`config.mk`:
```
export PLATFORM = ihp-sg13g2
export DESIGN_NAME = mux_4t1_1
export DESIGN_NICKNAME = d
export VERILOG_FILES = /design/src/rtl/mux_4t1_1.sv
export SDC_FILE = /design/constraint.sdc
export NUM_CORES = 1
export LEC_CHECK = 0
export BUFFER_PORTS_ARGS = -buffer_cell sg13g2_buf_2
export CAP_MARGIN = 5
export CORE_AREA = 35 35 98 101
export CTS_CLUSTER_SIZE = 6
export DETAILED_ROUTE_END_ITERATION = 7
export DIE_AREA = 0 0 133 136
export GPL_TIMING_DRIVEN = 0
export PLACE_DENSITY = 0.51
export SLEW_MARGIN = 5
export SYNTH_ARGS = -nofsm -noshare
export SYNTH_HDL_FRONTEND = slang
export SYNTH_SLANG_ARGS = --single-unit
```
`constraint.sdc`:
```
create_clock -name clk -period 0.9 [get_ports clk]
set_input_delay 0.135 -clock clk [delete_from_list [all_inputs] [get_ports clk]]
set_output_delay 0.135 -clock clk [all_outputs]
set_load 0.02 [all_outputs]
```
`src/rtl/mux_4t1_1.sv`:
```
// 4-to-1 single-bit mux with a registered output copy and
// select-change tracking (pulse plus saturating change counter).
module mux_4t1_1 (
    input  logic       clk,
    input  logic       rst,
    input  logic       I0,
    input  logic       I1,
    input  logic       I2,
    input  logic       I3,
    input  logic [1:0] S,
    output logic       O0,
    output logic       O0_r,
    output logic       sel_chg,
    output logic [7:0] chg_cnt
);

    logic [3:0] i_vec;
    logic       o0_r_d, o0_r_q;
    logic [1:0] s_d, s_q;
    logic       sel_chg_d, sel_chg_q;
    logic [7:0] chg_cnt_d, chg_cnt_q;

    // Indexed select: an unknown S yields X in simulation.
    assign i_vec = {I3, I2, I1, I0};
    assign O0    = i_vec[S];

    always_comb begin
        o0_r_d    = O0;
        s_d       = S;
        sel_chg_d = (S != s_q);
        chg_cnt_d = chg_cnt_q;
        if (sel_chg_d && (chg_cnt_q != 8'hFF)) begin
            chg_cnt_d = chg_cnt_q + 8'd1;
        end
    end

    always_ff @(posedge clk or posedge rst) begin
        if (rst) begin
            o0_r_q    <= 1'b0;
            s_q       <= 2'b00;
            sel_chg_q <= 1'b0;
            chg_cnt_q <= 8'h00;
        end else begin
            o0_r_q    <= o0_r_d;
            s_q       <= s_d;
            sel_chg_q <= sel_chg_d;
            chg_cnt_q <= chg_cnt_d;
        end
    end

    assign O0_r    = o0_r_q;
    assign sel_chg = sel_chg_q;
    assign chg_cnt = chg_cnt_q;

endmodule

```
# Yosys cells after proc, flatten, opt, wreduce, memory -nomap -nowiden
# Cells that the tools add are included.
# Widths: inputs -> output; s select.
classes:
  n_addsub: 1
  n_reduce_logical: 1
  eq_ne: 2
  order_cmp: 1
  muxes: 2
op_table:
  columns: ["op", "count"]
  rows:
  - ["$add 8x1->8 const B", 1]
  - ["$ne 8x8->1 const B", 1]
  - ["$lt 2x3->1 const B", 1]
  - ["$bmux 1 s2", 1]
  - ["$ne 2x2->1", 1]
  - ["$logic_and 1x1->1", 1]
  - ["$mux 1", 1]
word_totals:
  reg_bits: 12
  output_inout_bits: 11
  inputBits: 8

# Longest topological paths before layout
# Gate-level depths: netlist of run 1.
depth:
  depth_word: 2
  ltp_mapped: 4
  ltp_nobuf: 4

# Least setup slack after synthesis of run 1
# OpenSTA, ideal clock, no wires.
synth_path:
  path_type: "register -> register"
  startpoint: "register chg_cnt_q[3], in the netlist chg_cnt[3]"
  endpoint: "register chg_cnt_q[6], in the netlist chg_cnt[6]"
  n_path_buf: 0
  setup_ns: 0.123
  required_time_ns: 0.777
  setup_slack_ns: -0.023
  t_arrival_ns: 0.800
  stages_incl_launch_ff: 4
  path_cell_list: "dfrbpq_1 -> and4_1 -> and4_1 -> mux2_1"
synth_between:
  elab_chain_len: 2
  word_cells_on_any_way: 3
  classes_between: "add/sub (1); eq/ne (1); reduce/logical (1)"
synth_rtl:
  columns: ["item", "line", "text"]
  rows:
  - ["from (decl)", "21", "logic [7:0] chg_cnt_d, chg_cnt_q;"]
  - ["from (signal assigned)", "47", "chg_cnt_q <= chg_cnt_d;"]
  - ["parallel branches: the longest is 2 deep, another holds $add 8x1->8", null, null]
# Parallel ways; which one is timed is not known.
# A chain may end at the register's enable or synchronous reset.

# Worst setup path after layout of run 1
layout_path:
  startpoint: "register s_q[1]"
  endpoint: "register chg_cnt_q[6], in the netlist chg_cnt[6]"
layout_between:
  elab_chain_len: 2
layout_rtl:
  columns: ["item", "line", "text"]
  rows:
  - ["from (decl)", "19", "logic [1:0] s_d, s_q;"]
  - ["from (signal assigned)", "40", "s_q <= 2'b00;"]
  - ["from (signal assigned)", "45", "s_q <= s_d;"]
  - ["$ne 2x2->1", "30", "sel_chg_d = (S != s_q);"]
  - ["named net sel_chg_d", "20", "logic sel_chg_d, sel_chg_q;"]
  - ["$logic_and 1x1->1", "32", "if (sel_chg_d && (chg_cnt_q != 8'hFF)) begin"]
# The timed path passes the listed nets, and every way through them passes these cells.

==> flow_summary.toml, run 1 <==
[finish]
fin_nets = 83
drive_above_1_share_pct = 43.2
syn_to_final_growth_pct = 28.5
antenna_cells = 0
fin_util_pct = 33.3
layout_commonest_cell = "buf_2"
final_cell_mix = "22 x buf_2, 8 x dfrbpq_2, 6 x buf_1"
final_cell_area_um2 = 1270

[setup_path]
slowest_stage = "dfrbpq_1"
crit_family = "simple AND/OR/NAND/NOR gates"
r2r_slack_ps = 30
crit_fanout = 8
cp-end-kind = "register"
critPathMaxStageDelay_ps = 190
crit_type = "reg2reg"
crit_arrival_ps = 930
cp_cell_sequence = "xnor2_1, nand2_2, buf_8, and4_1, mux2_1"
cp.required_ps = 960
critPathBufInv = 1
start_kind = "register"

[global_route]
grt_pass1_wl_um = 2940
antenna_found_initial = 0
grt_max_degree = 9
grt_pass1_vias = 408
grt_usage_pct = 1.59
grt.overflow.total = 0

[floorplanning]
die_h_um = 136
core_um2 = 3800
die_area_um2 = 18100
placementRows = 16
initial_core_util_pct = 26.0
dieWidth_um = 133
io_pins = 19
n_tap_cell = 0

[route]
vias = 392
drt_iter0_markers = 13
drt-metal2-wl_um = 1040
first_pass_iters = 4
drcViolationCount = 0
dr_wl_metal3_um = 990
route.metal4.wl_um = 0
postRouteWirelength_um = 2030
viasPerCell = 5.30
routedWlPerCell_um = 27.5
ant_nets = 0

[logic_synthesis]
synthCells = 45
netlist_area_um2 = 987
yosysWarnings = 1
ys_ff_latch = 12
syn_area_per_cell_um2 = 21.9
ys_seq_area_share_pct = 59.6
syn-num-nets = 53
synth.distinct_cells = 18

[clocking]
cts_buffers = 3
clockBufferDepth = 2
ctsHoldBuffers = 0
worstSkewPairLatency_ps = 160
cts_tree = "done"
cts.sinks = 12
clk_pin_slew_worst_paths_ps = 70
root_buffer = "buf_2"
h-tree-depth = 1

[timing]
max_slew_margin_pct = 91.2
min_period_over_period_pct = 96.8
drv_fanout = 0
slew_violations = 0
timing.fmax_mhz = 1150
period_needed_ps = 871
setup_viol = 0
timing.final.ws_setup_ps = 29.0
rsz0062_at_grt = "yes"
finClkSkew_ps = 5.53
hold_viol = 0
worst_slew_pin_slew_ps = 219
fin_hold_ws_ps = 70.9

[run_status]
status = "finished clean"

[place]
io_buffers = 18
pre_cts_ws_ps = -108
gp_congestion = 0.478
hpwl_um = 1600
dpl_cell_area_um2 = 1180

[power]
p_leak_nw = 165
finalPower_mw = 1.75
vdd_drop_max_mv = 6.10
power_density_nw_per_um2 = 1380

[min_path]
hold_path.class = "in2reg"

[flow_run]
drv_cap = 0
-- synthesized netlist by cell type --
cell / instances / area share, %
a21o_1: 1 / 1.3
a21oi_1: 3 / 2.8
and2_1: 1 / 0.92
and3_1: 1 / 1.3
and4_1: 3 / 4.4
dfrbpq_1: 12 / 60
inv_1: 2 / 1.1
mux2_1: 5 / 9.2
mux4_1: 1 / 3.9
nand2_1: 3 / 2.2
nand2_2: 1 / 1.1
nand2b_1: 1 / 0.92
nand3_1: 4 / 3.7
nand4_1: 2 / 2.2
nor2_1: 1 / 0.74
o21ai_1: 1 / 0.92
or2_1: 1 / 0.92
xnor2_1: 2 / 2.9
-- through the flow --
stage                     std cells  setup TNS, ps
after floorplan                  45              0
after global placement           63          -2.73
after detailed placement         66           -260
after CTS                        71              0
after global routing             74          -27.4
final                            74              0
-- metal layers --
metal | part of all wire [%] | up-vias | GRT usage [%]
Metal1 | - | 232 | -
Metal2 | 51 | 160 | 3.45
Metal3 | 49 | 0 | 2.95
Metal4 | 0 | 0 | 0
Metal5 | 0 | - | 0
-- state kept, by name, summed over array words and instances (netlist names) --
name and flops:
s_q 2, O0_r 1, sel_chg 1, chg_cnt 8
-- cell families (layout without fill, tap and decap cells) --
group	Yosys count	count (layout)	synth area share [%]
flip-flops	12	12	59.6
AND/OR/NAND/NOR	18	18	18.4
AO/OA/AOI/OAI	5	5	4.96
buffers and inverters	2	31	1.10
multiplexers	6	6	13.1
XOR/XNOR	2	2	2.94
-- worst reg2reg max path: stages, from the launching register on --
cell and delay [ps]:
dfrbpq_1 190, xnor2_1 100, nand2_2 60, buf_8 80, and4_1 170, mux2_1 160
-- what timing repair did --
item	in CTS	in global routing
endpoints found under the setup margin	4	3
setup buffers	1	3
pin swaps	2	2
resized for setup	2	5
endpoints found under the hold margin	0	0
-- power by group --
group / total, mW / internal [mW] / switching, mW
sequential: 1.07 / 0.959 / 0.112
clock: 0.178 / 0.0789 / 0.0993
combinational: 0.504 / 0.244 / 0.260
-- cell type report --
cell class,instances,area (um2)
fill,253,2530
sequential,12,602
multi-input combinational,31,388
timing repair buffer,25,232
clock buffer,4,34.5
inverter,2,10.9
-- worst paths after layout --
path,from,end,depth (start not counted)
min in group asynchronous,rst,chg_cnt[7]$_DFFE_PP0P_,3
setup reg to reg,s_q[1]$_DFF_PP0_,chg_cnt[6]$_DFFE_PP0P_,5
max in group asynchronous,rst,chg_cnt[2]$_DFFE_PP0P_,3
setup / recovery,s_q[1]$_DFF_PP0_,chg_cnt[6]$_DFFE_PP0P_,5
hold / removal,S[1],s_q[1]$_DFF_PP0_,1
hold reg to reg,chg_cnt[4]$_DFFE_PP0P_,chg_cnt[4]$_DFFE_PP0P_,1
Power figures use the tool's default switching activity.
==> inputs of run 2 (changes only) <==
HOLD_SLACK_MARGIN = 0.1   (was unset)
==> run 2 against run 1 <==
Routed wire length up 0.15%. Critical path depth unchanged. Clock power about the same. Clock-buffer cell count unchanged. Cell area up 2.6%. Combinational power up 1%. Register-to-register slack about the same. Sequential share of layout area down 1.2 points. Clock skew about the same. Critical path type unchanged. Largest power group unchanged.
==> flow_summary.toml, run 2 (synthesized netlist as in run 1, its figures left out) <==
[route]
first_pass_iters = 4
viasPerCell = 5.29
postRouteWirelength_um = 2040
routedWlPerCell_um = 26.8
drcViolationCount = 0
vias = 402
ant_nets = 0
drt_iter0_markers = 10

[floorplanning]
initial_core_util_pct = 26.0
die_area_um2 = 18100
dieWidth_um = 133
io_pins = 19
core_um2 = 3800
n_tap_cell = 0
die_h_um = 136
placementRows = 16

[timing]
hold_viol = 0
rsz0062_at_grt = "yes"
drv_fanout = 0
max_slew_margin_pct = 91.2
setup_viol = 0
finClkSkew_ps = 5.58
worst_slew_pin_slew_ps = 219
period_needed_ps = 870
slew_violations = 0
min_period_over_period_pct = 96.6
timing.fmax_mhz = 1150

[clocking]
root_buffer = "buf_2"
cts_tree = "done"
worstSkewPairLatency_ps = 160
cts_buffers = 3
clk_pin_slew_worst_paths_ps = 70
h-tree-depth = 1
cts.sinks = 12
clockBufferDepth = 2

[power]
finalPower_mw = 1.76
power_density_nw_per_um2 = 1350
p_leak_nw = 163
vdd_drop_max_mv = 6.10

[setup_path]
slowest_stage = "dfrbpq_1"
crit_type = "reg2reg"
crit_fanout = 8
r2r_start = "s_q[1]$_DFF_PP0_"
cp-end-kind = "register"
cp.depth = 5
crit_family = "simple AND/OR/NAND/NOR gates"
r2r_cells = 5
critPathMaxStageDelay_ps = 190
r2r_slack_ps = 30
crit_end = "chg_cnt[6]$_DFFE_PP0P_"
cp_cell_sequence = "xnor2_1, nand2_2, buf_8, and4_1, mux2_1"
crit_arrival_ps = 930
critPathLaunch = "s_q[1]$_DFF_PP0_"
start_kind = "register"
worstReg2RegEnd = "chg_cnt[6]$_DFFE_PP0P_"
cp.required_ps = 960
critPathBufInv = 1

[finish]
syn_to_final_growth_pct = 31.8
drive_above_1_share_pct = 42.1
layout_commonest_cell = "buf_2"
largest_register_ffs = 8
antenna_cells = 0
fin_nets = 85
fin_cells = 76
final_cell_mix = "22 x buf_2, 8 x dfrbpq_2, 6 x buf_1"

[global_route]
grt.overflow.total = 0
grt_pass1_wl_um = 2970
antenna_found_initial = 0
grt_max_degree = 9
grt_pass1_vias = 416
grt_usage_pct = 1.60

[min_path]
hold_path.class = "in2reg"

[place]
io_buffers = 18
gp_congestion = 0.478
dpl.cell_count = 66
hpwl_um = 1600

[flow_run]
drv_cap = 0

[run_status]
status = "finished clean"
==> run 2: how the worst min path moves through the flow <==
| stage | from | end | slack, ps | cells after the start |
|---|---|---|---|---|
| 6_report | S[1] | O0_r$_DFF_PP0_ | 180 | 2 |
| 5_1_grt | S[1] | O0_r$_DFF_PP0_ | 180 | 2 |
| 4_1_cts | S[1] | O0_r$_DFF_PP0_ | 180 | 2 |
| 3_5_place_dp | S[1] | s_q[1]$_DFF_PP0_ | 250 | 1 |
| 3_3_place_gp | S[1] | s_q[1]$_DFF_PP0_ | 250 | 1 |
| 2_1_floorplan | S[0] | s_q[0]$_DFF_PP0_ | 170 | 0 |
==> run 2: what timing repair did <==
item / in CTS / in global routing
setup buffers: 1 / 3
endpoints found under the setup margin: 4 / 3
hold buffers: 2 / 0
gates resized for setup: 2 / 5
endpoints found under the hold margin: 2 / 0
pin swaps: 2 / 2
==> run 2: layout make-up <==
| type | instances | area, um2 |
|---|---|---|
| repair buffers | 27 | 265 |
| fillers | 252 | 2500 |
| clock buffers | 4 | 34.5 |
| multi-input cells | 31 | 388 |
| inverters | 2 | 10.9 |
| flip-flops and latches | 12 | 602 |
==> run 2: through the flow <==
step / util, % / hold slack (ps) / TNS [ps] / setup slack [ps] / cell area, um2
floorplan: - / 167 / 0 / 29.0 / 994
global placement: 30.4 / 248 / -2.73 / -2.73 / 1160
detailed placement: 31.0 / 252 / -260 / -108 / 1180
CTS: 33.2 / 176 / 0 / 2.97 / 1260
global route: 34.2 / 175 / -27.2 / -18.2 / 1300
finish: 34.2 / 181 / 0 / 30.2 / 1300
==> run 2: where the power goes <==
group	switching [mW]	internal [mW]
sequential	0.111	0.959
clock	0.0992	0.0789
combinational	0.261	0.249
==> run 2: routing by layer <==
layer   up-vias  global-route usage [%]  routed length (um)
Metal5        -                       0                   0
Metal1      236                       -                   -
Metal3        5                    2.97                 992
Metal2      161                    3.47                1020
Metal4        0                       0                  19
==> inputs of run 3 (changes only) <==
CAP_MARGIN = unset   (was 5)
PLACE_DENSITY = unset   (was 0.51)
clock period = 0.83 ns   (was 0.9 ns; I/O delays follow)
==> run 3 against run 2 <==
The run now ends with setup timing unresolved. Cell area up 6.1%. Register-to-register slack worse by 60 ps. Clock skew down 0.77 ps. Clock power up 14%. Global-route usage up 0.17 points. Critical path type unchanged. Critical endpoint unchanged.
==> flow_summary.toml, run 3 (synthesized netlist as in run 1, its figures left out) <==
[setup_path]
crit_fanout = 5
start_kind = "register"
crit_type = "reg2reg"
cp.required_ps = 890
crit_arrival_ps = 920
cp-end-kind = "register"

[run_status]
failed_checks = "setup timing"
status = "finished, violations left"

[timing]
timing.fmax_mhz = 1170
drv_fanout = 0
fin_hold_ws_ps = 168
slew_violations = 0
setup_viol = 3
rsz0062_at_grt = "yes"
timing.final.ws_setup_ps = -25.6
worst_slew_pin_slew_ps = 226
period_needed_ps = 856
finClkSkew_ps = 4.81
hold_viol = 0
min_period_over_period_pct = 103
max_slew_margin_pct = 91.0

[route]
routedWlPerCell_um = 25.9
drt_iter0_markers = 27
dr_wl_metal3_um = 914
vias = 463
drt-metal2-wl_um = 1280
postRouteWirelength_um = 2230
ant_nets = 0
viasPerCell = 5.38
first_pass_iters = 4
drcViolationCount = 0
route.metal4.wl_um = 27

[floorplanning]
io_pins = 19
placementRows = 16
n_tap_cell = 0
dieWidth_um = 133
die_h_um = 136
core_um2 = 3800
initial_core_util_pct = 26.0
die_area_um2 = 18100

[power]
vdd_drop_max_mv = 5.31
p_leak_nw = 156
clock_power_share_pct = 10.3
switchingPower_mw = 0.538
comb_power_share_pct = 32.1
switching_share_pct = 27.3
seq_power_share_pct = 57.6
finalPower_mw = 1.97
internal_power_mw = 1.43
power_density_nw_per_um2 = 1420

[flow_run]
drv_cap = 0

[clocking]
worstSkewPairLatency_ps = 170
h-tree-depth = 1
cts_buffers = 3
cts.sinks = 12
root_buffer = "buf_2"
cts_tree = "done"
clk_pin_slew_worst_paths_ps = 70
clockBufferDepth = 2

[finish]
largest_register_ffs = 8
fin_cells = 86
final_cell_mix = "23 x buf_2, 15 x buf_1, 8 x dfrbpq_2"
antenna_cells = 0
fin_nets = 95
layout_commonest_cell = "buf_2"
drive_above_1_share_pct = 39.5
syn_to_final_growth_pct = 39.9
n_fill_cell = 259

[global_route]
grt_pass1_wl_um = 3340
grt_pass1_vias = 454
grt_usage_pct = 1.77
antenna_found_initial = 0
grt.overflow.total = 0
grt_max_degree = 9

[place]
io_buffers = 18
gp_congestion = 0.471
pre_cts_ws_ps = -187
dpl.cell_count = 66
hpwl_um = 1660

[min_path]
hold_path.class = "in2reg"
run 3: changes by cell type in the layout (fill, tap and decap cells not counted), sizes merged:
cell / change
buf: +10
run 3: area by class of cell:
type	instances	area (um2)	share of cell area [%]
clock buffer	4	34.5	2.50
inverter	2	10.9	0.788
multi-input combinational	31	394	28.5
sequential	12	602	43.6
timing repair buffer	37	339	24.6
run 3: worst max-delay path, stage by stage (launching register included):
cell and delay (ps):
dfrbpq_1 190, xnor2_1 100, nand2_2 60, buf_8 80, and4_1 160, mux2_1 160
run 3: timing repair:
action                                  CTS  global route
setup buffers                             9             5
pin swaps                                 4             5
hold endpoints to repair                  2             0
resized for setup                         3             6
endpoints found under the setup margin    7             8
hold buffers                              2             0
run 3: final timing paths:
path | start | end | slack, ps | depth (start not counted)
max | s_q[0]$_DFF_PP0_ | chg_cnt[6]$_DFFE_PP0P_ | -30 | 5
min | S[1] | O0_r$_DFF_PP0_ | 170 | 2
max reg2reg | s_q[0]$_DFF_PP0_ | chg_cnt[6]$_DFFE_PP0P_ | -30 | 5
min reg2reg | chg_cnt[4]$_DFFE_PP0P_ | chg_cnt[4]$_DFFE_PP0P_ | 320 | 1
max in group asynchronous | rst | chg_cnt[4]$_DFFE_PP0P_ | 400 | 3
min in group asynchronous | rst | chg_cnt[6]$_DFFE_PP0P_ | 290 | 3
run 3: power by group through the flow:
stage,Sequential (mW),Combinational [mW],Clock [mW]
after floorplan,1.26,0.204,0
after global placement,1.19,0.484,0
after detailed placement,1.20,0.498,0
after CTS,1.16,0.565,0.208
after global routing,1.15,0.701,0.225
final,1.13,0.633,0.203
run 3: per-stage QoR:
stage	utilization, %	cell area [um2]	setup TNS, ps
detailed placement	31.0	1180	-688
floorplan	-	994	-41.0
CTS	35.0	1330	-117
finish	36.3	1380	-58.2
global placement	30.4	1160	-113
global route	36.3	1380	-305
run 3: routing by layer:
metal	share of wire, %	GRT usage, %	up-vias
Metal1	-	-	255
Metal2	58	5.02	202
Metal3	41	2.38	6
Metal4	1.2	0	0
Metal5	0	0	-
